$ cat src/rtl/fan_pkg.sv
// Shared constants and elaboration helpers for the battery-fan controller.
// Latency: none (package only).
// Backpressure: none.
package fan_pkg;

  // Default rates, in milliseconds per step
  localparam int DEF_N_GEARS      = 4;
  localparam int DEF_BATT_MAX     = 99;
  localparam int DEF_CHG_IDLE_MS  = 100;
  localparam int DEF_CHG_RUN_MS   = 200;
  localparam int DEF_DIS_BASE_MS  = 800;
  localparam int DEF_ANIM_BASE_MS = 1000;
  localparam int DEF_FRAME_W      = 2;
  localparam int DEF_LOW_THRESH   = 20;

  // Gear index of the idle (fan off) state
  localparam int GEAR_IDLE = 0;

  // Width of the gear index; a two-gear fan still needs one bit
  function automatic int gear_width(input int n_gears);
    return (n_gears <= 2) ? 1 : $clog2(n_gears);
  endfunction

  // Interval for gear g: base for gear 1, halved per gear above it, never below 1 ms
  function automatic int shift_interval(input int base_ms, input int gear);
    int v;
    v = (gear <= 1) ? base_ms : (base_ms >> (gear - 1));
    return (v < 1) ? 1 : v;
  endfunction

  function automatic int max2(input int a, input int b);
    return (a > b) ? a : b;
  endfunction

endpackage

$ cat src/rtl/fan_interval_cnt.sv
// Millisecond interval counter with clear/enable and a runtime-selected period.
// Latency: expire_o is combinational on the tick that completes the period; count updates next edge.
// Backpressure: none; clear and disable hold the count at 0.
module fan_interval_cnt #(
  parameter int CW = 10
) (
  input  logic          clk,
  input  logic          rst,
  input  logic          clr_i,
  input  logic          en_i,
  input  logic          tick_i,
  input  logic [CW-1:0] interval_i,
  output logic          expire_o
);

  logic [CW-1:0] cnt_q;
  logic [CW-1:0] cnt_d;

  // Expiry uses the interval in force this cycle, independent of a pending clear
  assign expire_o = en_i && tick_i && (cnt_q == interval_i - CW'(1));

  // Next count: clear/disable win, then wrap on expiry, else advance per tick
  always_comb begin
    cnt_d = cnt_q;
    if (clr_i || !en_i) begin
      cnt_d = '0;
    end else if (expire_o) begin
      cnt_d = '0;
    end else if (tick_i) begin
      cnt_d = cnt_q + CW'(1);
    end
  end

  // Count register
  always_ff @(posedge clk) begin
    if (rst) begin
      cnt_q <= '0;
    end else begin
      cnt_q <= cnt_d;
    end
  end

endmodule

$ cat src/rtl/fan_gear_ctrl.sv
// Battery-fan core: gear FSM, battery level with charge/discharge rates, gear-scaled animation frame.
// Latency: press -> gear +1 cycle; battery step +1 cycle after expiring tick, derived flags +2 cycles.
// Backpressure: none; FAN_LOW_BATT_EN enables the low-battery flag and gear cap.
module fan_gear_ctrl
  import fan_pkg::*;
#(
  parameter int N_GEARS      = DEF_N_GEARS,
  parameter int BATT_MAX     = DEF_BATT_MAX,
  parameter int CHG_IDLE_MS  = DEF_CHG_IDLE_MS,
  parameter int CHG_RUN_MS   = DEF_CHG_RUN_MS,
  parameter int DIS_BASE_MS  = DEF_DIS_BASE_MS,
  parameter int ANIM_BASE_MS = DEF_ANIM_BASE_MS,
  parameter int FRAME_W      = DEF_FRAME_W,
  parameter int LOW_THRESH   = DEF_LOW_THRESH
) (
  input  logic                              clk,
  input  logic                              rst,
  input  logic                              tick_ms,
  input  logic                              btn_press,
  input  logic                              charge_en,
  output logic [gear_width(N_GEARS)-1:0]    gear,
  output logic [$clog2(BATT_MAX+1)-1:0]     battery,
  output logic                              charging,
  output logic                              batt_empty,
  output logic [FRAME_W-1:0]                frame,
  output logic                              low_batt
);

  localparam int GW = gear_width(N_GEARS);
  localparam int BW = $clog2(BATT_MAX + 1);
  localparam int CW = $clog2(max2(max2(DIS_BASE_MS, ANIM_BASE_MS),
                                  max2(CHG_IDLE_MS, CHG_RUN_MS)) + 1);

`ifdef FAN_LOW_BATT_EN
  localparam bit LOW_EN = 1'b1;
`else
  localparam bit LOW_EN = 1'b0;
`endif

  logic [GW-1:0]      gear_q, gear_d, nxt_gear;
  logic [BW-1:0]      battery_q, battery_d;
  logic               charging_q, charging_d;
  logic               empty_q, empty_d;
  logic [FRAME_W-1:0] frame_q, frame_d;
  logic               low_q, low_d;

  logic [CW-1:0]      dis_tab  [N_GEARS];
  logic [CW-1:0]      anim_tab [N_GEARS];
  logic [CW-1:0]      bat_ival;
  logic               bat_en, bat_clr, bat_exp;
  logic               anim_en, anim_clr, anim_exp;

  // Per-gear intervals are constants folded at elaboration
  for (genvar g = 0; g < N_GEARS; g++) begin : g_ival
    assign dis_tab[g]  = CW'(shift_interval(DIS_BASE_MS, g));
    assign anim_tab[g] = CW'(shift_interval(ANIM_BASE_MS, g));
  end

  // Gear FSM: empty force, then low-battery cap, then button advance
  always_comb begin
    nxt_gear = (gear_q == GW'(N_GEARS - 1)) ? GW'(GEAR_IDLE) : gear_q + GW'(1);
    gear_d   = gear_q;
    if (empty_q && gear_q != GW'(GEAR_IDLE)) begin
      gear_d = GW'(GEAR_IDLE);
    end else if (low_q && gear_q > GW'(1)) begin
      gear_d = GW'(1);
    end else if (btn_press && battery_q != '0) begin
      gear_d = (low_q && gear_q == GW'(1)) ? GW'(GEAR_IDLE) : nxt_gear;
    end
  end

  // Status flags track the registered battery level
  always_comb begin
    charging_d = charge_en && (battery_q < BW'(BATT_MAX));
    empty_d    = (battery_q == '0);
    low_d      = LOW_EN && (battery_q < BW'(LOW_THRESH));
  end

  // Battery interval: charge rate by gear while charging, else gear discharge rate
  always_comb begin
    bat_ival = dis_tab[gear_q];
    if (charging_q) begin
      bat_ival = (gear_q == GW'(GEAR_IDLE)) ? CW'(CHG_IDLE_MS) : CW'(CHG_RUN_MS);
    end
  end

  // Any mode change restarts the interval; idle gear without charge holds it at 0
  assign bat_en   = charging_q || (gear_q != GW'(GEAR_IDLE));
  assign bat_clr  = (gear_d != gear_q) || (charging_d != charging_q);
  assign anim_en  = (gear_q != GW'(GEAR_IDLE));
  assign anim_clr = (gear_d != gear_q);

  fan_interval_cnt #(.CW(CW)) u_bat_cnt (
    .clk        (clk),
    .rst        (rst),
    .clr_i      (bat_clr),
    .en_i       (bat_en),
    .tick_i     (tick_ms),
    .interval_i (bat_ival),
    .expire_o   (bat_exp)
  );

  fan_interval_cnt #(.CW(CW)) u_anim_cnt (
    .clk        (clk),
    .rst        (rst),
    .clr_i      (anim_clr),
    .en_i       (anim_en),
    .tick_i     (tick_ms),
    .interval_i (anim_tab[gear_q]),
    .expire_o   (anim_exp)
  );

  // Battery step on expiry, saturating at both ends
  always_comb begin
    battery_d = battery_q;
    if (bat_exp) begin
      if (charging_q) begin
        if (battery_q < BW'(BATT_MAX)) battery_d = battery_q + BW'(1);
      end else if (gear_q != GW'(GEAR_IDLE) && battery_q != '0) begin
        battery_d = battery_q - BW'(1);
      end
    end
  end

  // Animation frame: forced 0 in idle gear, otherwise advances and wraps on expiry
  always_comb begin
    frame_d = frame_q;
    if (gear_q == GW'(GEAR_IDLE)) begin
      frame_d = '0;
    end else if (anim_exp) begin
      frame_d = frame_q + FRAME_W'(1);
    end
  end

  // State registers
  always_ff @(posedge clk) begin
    if (rst) begin
      gear_q     <= GW'(GEAR_IDLE);
      battery_q  <= BW'(BATT_MAX);
      charging_q <= 1'b0;
      empty_q    <= 1'b0;
      frame_q    <= '0;
      low_q      <= 1'b0;
    end else begin
      gear_q     <= gear_d;
      battery_q  <= battery_d;
      charging_q <= charging_d;
      empty_q    <= empty_d;
      frame_q    <= frame_d;
      low_q      <= low_d;
    end
  end

  assign gear       = gear_q;
  assign battery    = battery_q;
  assign charging   = charging_q;
  assign batt_empty = empty_q;
  assign frame      = frame_q;
  assign low_batt   = low_q;

endmodule

$ cat config.mk
export PLATFORM = ihp-sg13g2
export DESIGN_NAME = fan_gear_ctrl
export DESIGN_NICKNAME = d
export VERILOG_FILES = /design/src/rtl/fan_pkg.sv /design/src/rtl/fan_interval_cnt.sv /design/src/rtl/fan_gear_ctrl.sv
export SDC_FILE = /design/constraint.sdc
export NUM_CORES = 1
export LEC_CHECK = 0
export BUFFER_PORTS_ARGS = -buffer_cell sg13g2_buf_2
export CAP_MARGIN = 20
export CORE_UTILIZATION = 45
export DETAILED_ROUTE_END_ITERATION = 10
export PLACE_DENSITY = 0.71
export SYNTH_ARGS = -nofsm -noshare
export SYNTH_HDL_FRONTEND = slang
export SYNTH_HIERARCHICAL = 1
export SYNTH_SLANG_ARGS = --single-unit
$ cat constraint.sdc
create_clock -name clk -period 6.3 [get_ports clk]
set_input_delay 0.315 -clock clk [delete_from_list [all_inputs] [get_ports clk]]
set_output_delay 0.315 -clock clk [all_outputs]
set_load 0.05 [all_outputs]
==> run metrics <==
CTS Sinks=33; TritonCTS Buffers=9; root buffer cell=buf_4; final instance count without filler cells=390; Routed WL=7383 um; port bufs=17; status=complete, no violations; DR WL/cell=approximately 19 um; Starting Density=between 40% and 50%; CTS tree=built; pre-CTS setup slack=roughly 3.6 ns; sequential area share after synthesis=~35%; post_cts resized=0; Die Height=135.7 um; total grt overflow=0; fin util=~53%; CP Launch Type=flop; cell area after layout=5271 sq um; Pwr Total=0.4234 mW; Post-CTS Repair Setup Buffers=0; Final min period=between 2 and 3 ns; Worst Setup Slack, final=3.558 ns; synthesis-to-finish area growth=15.46%; DRT iter0 DRCs=between 100 and 150; post-synthesis cell type count=35; relative slew slack=a little over four fifths; final hold viol count=0; Max FO, Critical Path=7; nets=~400; Top FF cell, synth=dfrbpq_1; deepest clock path buffer count=2; WP data required=between 6 and 7 ns; via/cell ratio=roughly 5.4; Reg power frac=about two thirds; Pre-Repair DR Iteration Count=4; die area=approximately 18000 sq um; initial antenna violation count=0; hold path depth=2; row cnt=26; Residual DRC=0; Peak supply drop=0.9560 mV; Logic pwr share=under 10%; Filler Cell Count=approximately 580; htree depth=3; GRT Util Overall=around 5.9%; Setup CP Type=flop to flop; clock skew=between 0.007 and 0.008 ns; area of the multi-input gates=2671 sq um; RePlAce Congestion=roughly 0.47; Reg clk slew, reported paths=~0.04 ns; # setup viols final=0; max-fanout violation count=0; Max-Cap Viols=0; Skew-Pair Late Insertion Delay=~0.23 ns; dpl hpwl=5762 um; vias=2104; HP Class=input pin to flop; Worst EP arrival=2.85 ns; Switching Fraction=~18%; FMAX=about 360 MHz; Seq. cell area=around 1600 sq um; Synth warnings=5; global-route wire length before repair=about 12000 um; Slew @ Worst Pin=around 0.4 ns; Seq cells post-synth=33; I/O pin total=19; Slew Limit Fails=0; DRT antenna net count=0; unrepaired setup endpoints after global routing=false; pwr dens=80.33 nW/um^2; syn_area_per_cell=15.63 sq um; Post-Syn Area=4565 sq um; setup_tns=0 ns; ratio of cells with drive above 1 in the final layout=between 10% and 20%; Final period util=43.53%; clock network fraction of total power=approximately 26%; Ant. Diodes=0; Lkg Pwr=between 300 and 400 nW; critical path endpoint category=flop; hold-fix buffers at CTS=0; Switching Power=roughly 0.076 mW; Placed Area=slightly above 5000 sq um; DIE WIDTH=~140 um; number of global-route vias before repair=roughly 2100; core area=around 10000 sq um; Synth Instances=roughly 290; pin count of the biggest net entering global routing=9; R2R cell count=14; Int Pwr=~0.35 mW; WHS=between 0.2 and 0.25 ns; Tap Cells=0; dpl cells=approximately 370
-- flip-flops by register name, indices dropped and copies added (netlist names) --
register	flops
battery	7
gear	2
u_bat_cnt/cnt_q	10
frame	2
u_anim_cnt/cnt_q	10
charging	1
batt_empty	1
-- area by class of cell --
| cell class | count | share of cell area, % |
|---|---|---|
| clock buffers | 9 | 2.478 |
| clock inverters | 7 | 0.7229 |
| inverters | 20 | 2.065 |
| multi-input cells | 228 | 50.67 |
| flip-flops and latches | 33 | 30.67 |
| tie cells | 63 | 8.675 |
| repair buffers | 30 | 4.716 |
-- cells in the mapped netlist, drive strengths merged, types with 2 or more instances --
cell | number | share of area, %
xnor2 | 22 | 7.0
tiehi | 3 | 0.48
nor3 | 29 | 8.6
or4 | 2 | 0.72
inv | 20 | 2.4
dfrbpq | 33 | 35
mux2 | 10 | 4.0
o21ai | 14 | 2.8
xor2 | 17 | 5.4
a21o | 6 | 1.7
a22oi | 4 | 0.95
nor2 | 22 | 3.6
and4 | 3 | 0.95
nand2b | 2 | 0.40
and2 | 7 | 1.4
a221oi | 3 | 0.95
nor2b | 3 | 0.60
nand3 | 16 | 3.2
and3 | 3 | 0.83
or2 | 4 | 0.79
nand4 | 5 | 1.2
nor4 | 12 | 4.8
nand2 | 21 | 3.3
or3 | 4 | 1.2
buf | 7 | 3.1
a21oi | 14 | 2.8
nand3b | 5 | 1.4
-- path summary, 6_finish.rpt --
check | slack, ns | endpoint | from
setup / recovery | 3.56 | battery[1] | gear[1]
hold / removal | 0.23 | charging | rst
setup reg to reg | 3.56 | battery[1] | gear[1]
hold reg to reg | 0.34 | frame[0] | frame[0]
-- power by group through the flow --
stage	Clock (mW)	Combinational, mW	Sequential (mW)
5_1_grt	0.125	0.0358	0.282
4_1_cts	0.115	0.0313	0.282
3_5_place_dp	0	0.0312	0.285
3_3_place_gp	0	0.0307	0.285
6_report	0.110	0.0318	0.282
2_1_floorplan	0	0.0224	0.287
-- logic make-up after synthesis --
family                    share of synthesized area [%]
and+or+nand+nor                                   32.99
AOI/OAI and AO/OA                                 9.138
xor gates and xnor gates                          12.40
DFF                                               35.41
buffers and inverters                             5.445
muxes                                             3.975
other                                            0.6360
-- per-layer routing --
| metal | track usage [%] | wire length (um) |
|---|---|---|
| Metal2 | 15.52 | 4100 |
| Metal3 | 8.755 | 3025 |
| Metal4 | 0.2301 | 257 |
| Metal5 | 0 | 0 |
-- layout by cell type (no fill, tap or decap) --
cell type   n
nand3b_1    5
mux2_1     10
nand2_1    21
xor2_1     17
nor2b_1     3
or3_2       3
or4_2       2
buf_4       9
nor2_2      1
nand3_1    16
buf_2      17
a221oi_1    3
buf_1      13
and3_1      3
xnor2_1    22
o21ai_1    14
or2_1       4
nor2_1     21
and2_1      7
dfrbpq_1   33
or3_1       1
inv_1      27
nand4_1     5
a22oi_1     4
nor4_2      8
tielo      21
nor4_1      4
nand2b_1    2
a21o_1      6
and4_1      3
tiehi      42
a21oi_1    14
nor3_1     11
nor3_2     18
-- critical path, cell delays in order, from the launching register on --
cell and delay, ns:
dfrbpq_1 0.24, buf_1 0.16, nand2_1 0.12, inv_1 0.14, nor2_1 0.21, nor2_1 0.13, nor4_2 0.19, nand3_1 0.20
o21ai_1 0.15, nand2_1 0.09, nor4_2 0.33, inv_1 0.10, a221oi_1 0.26, nand3_1 0.16, mux2_1 0.16
No activity file was read; power rests on OpenSTA's default activity.
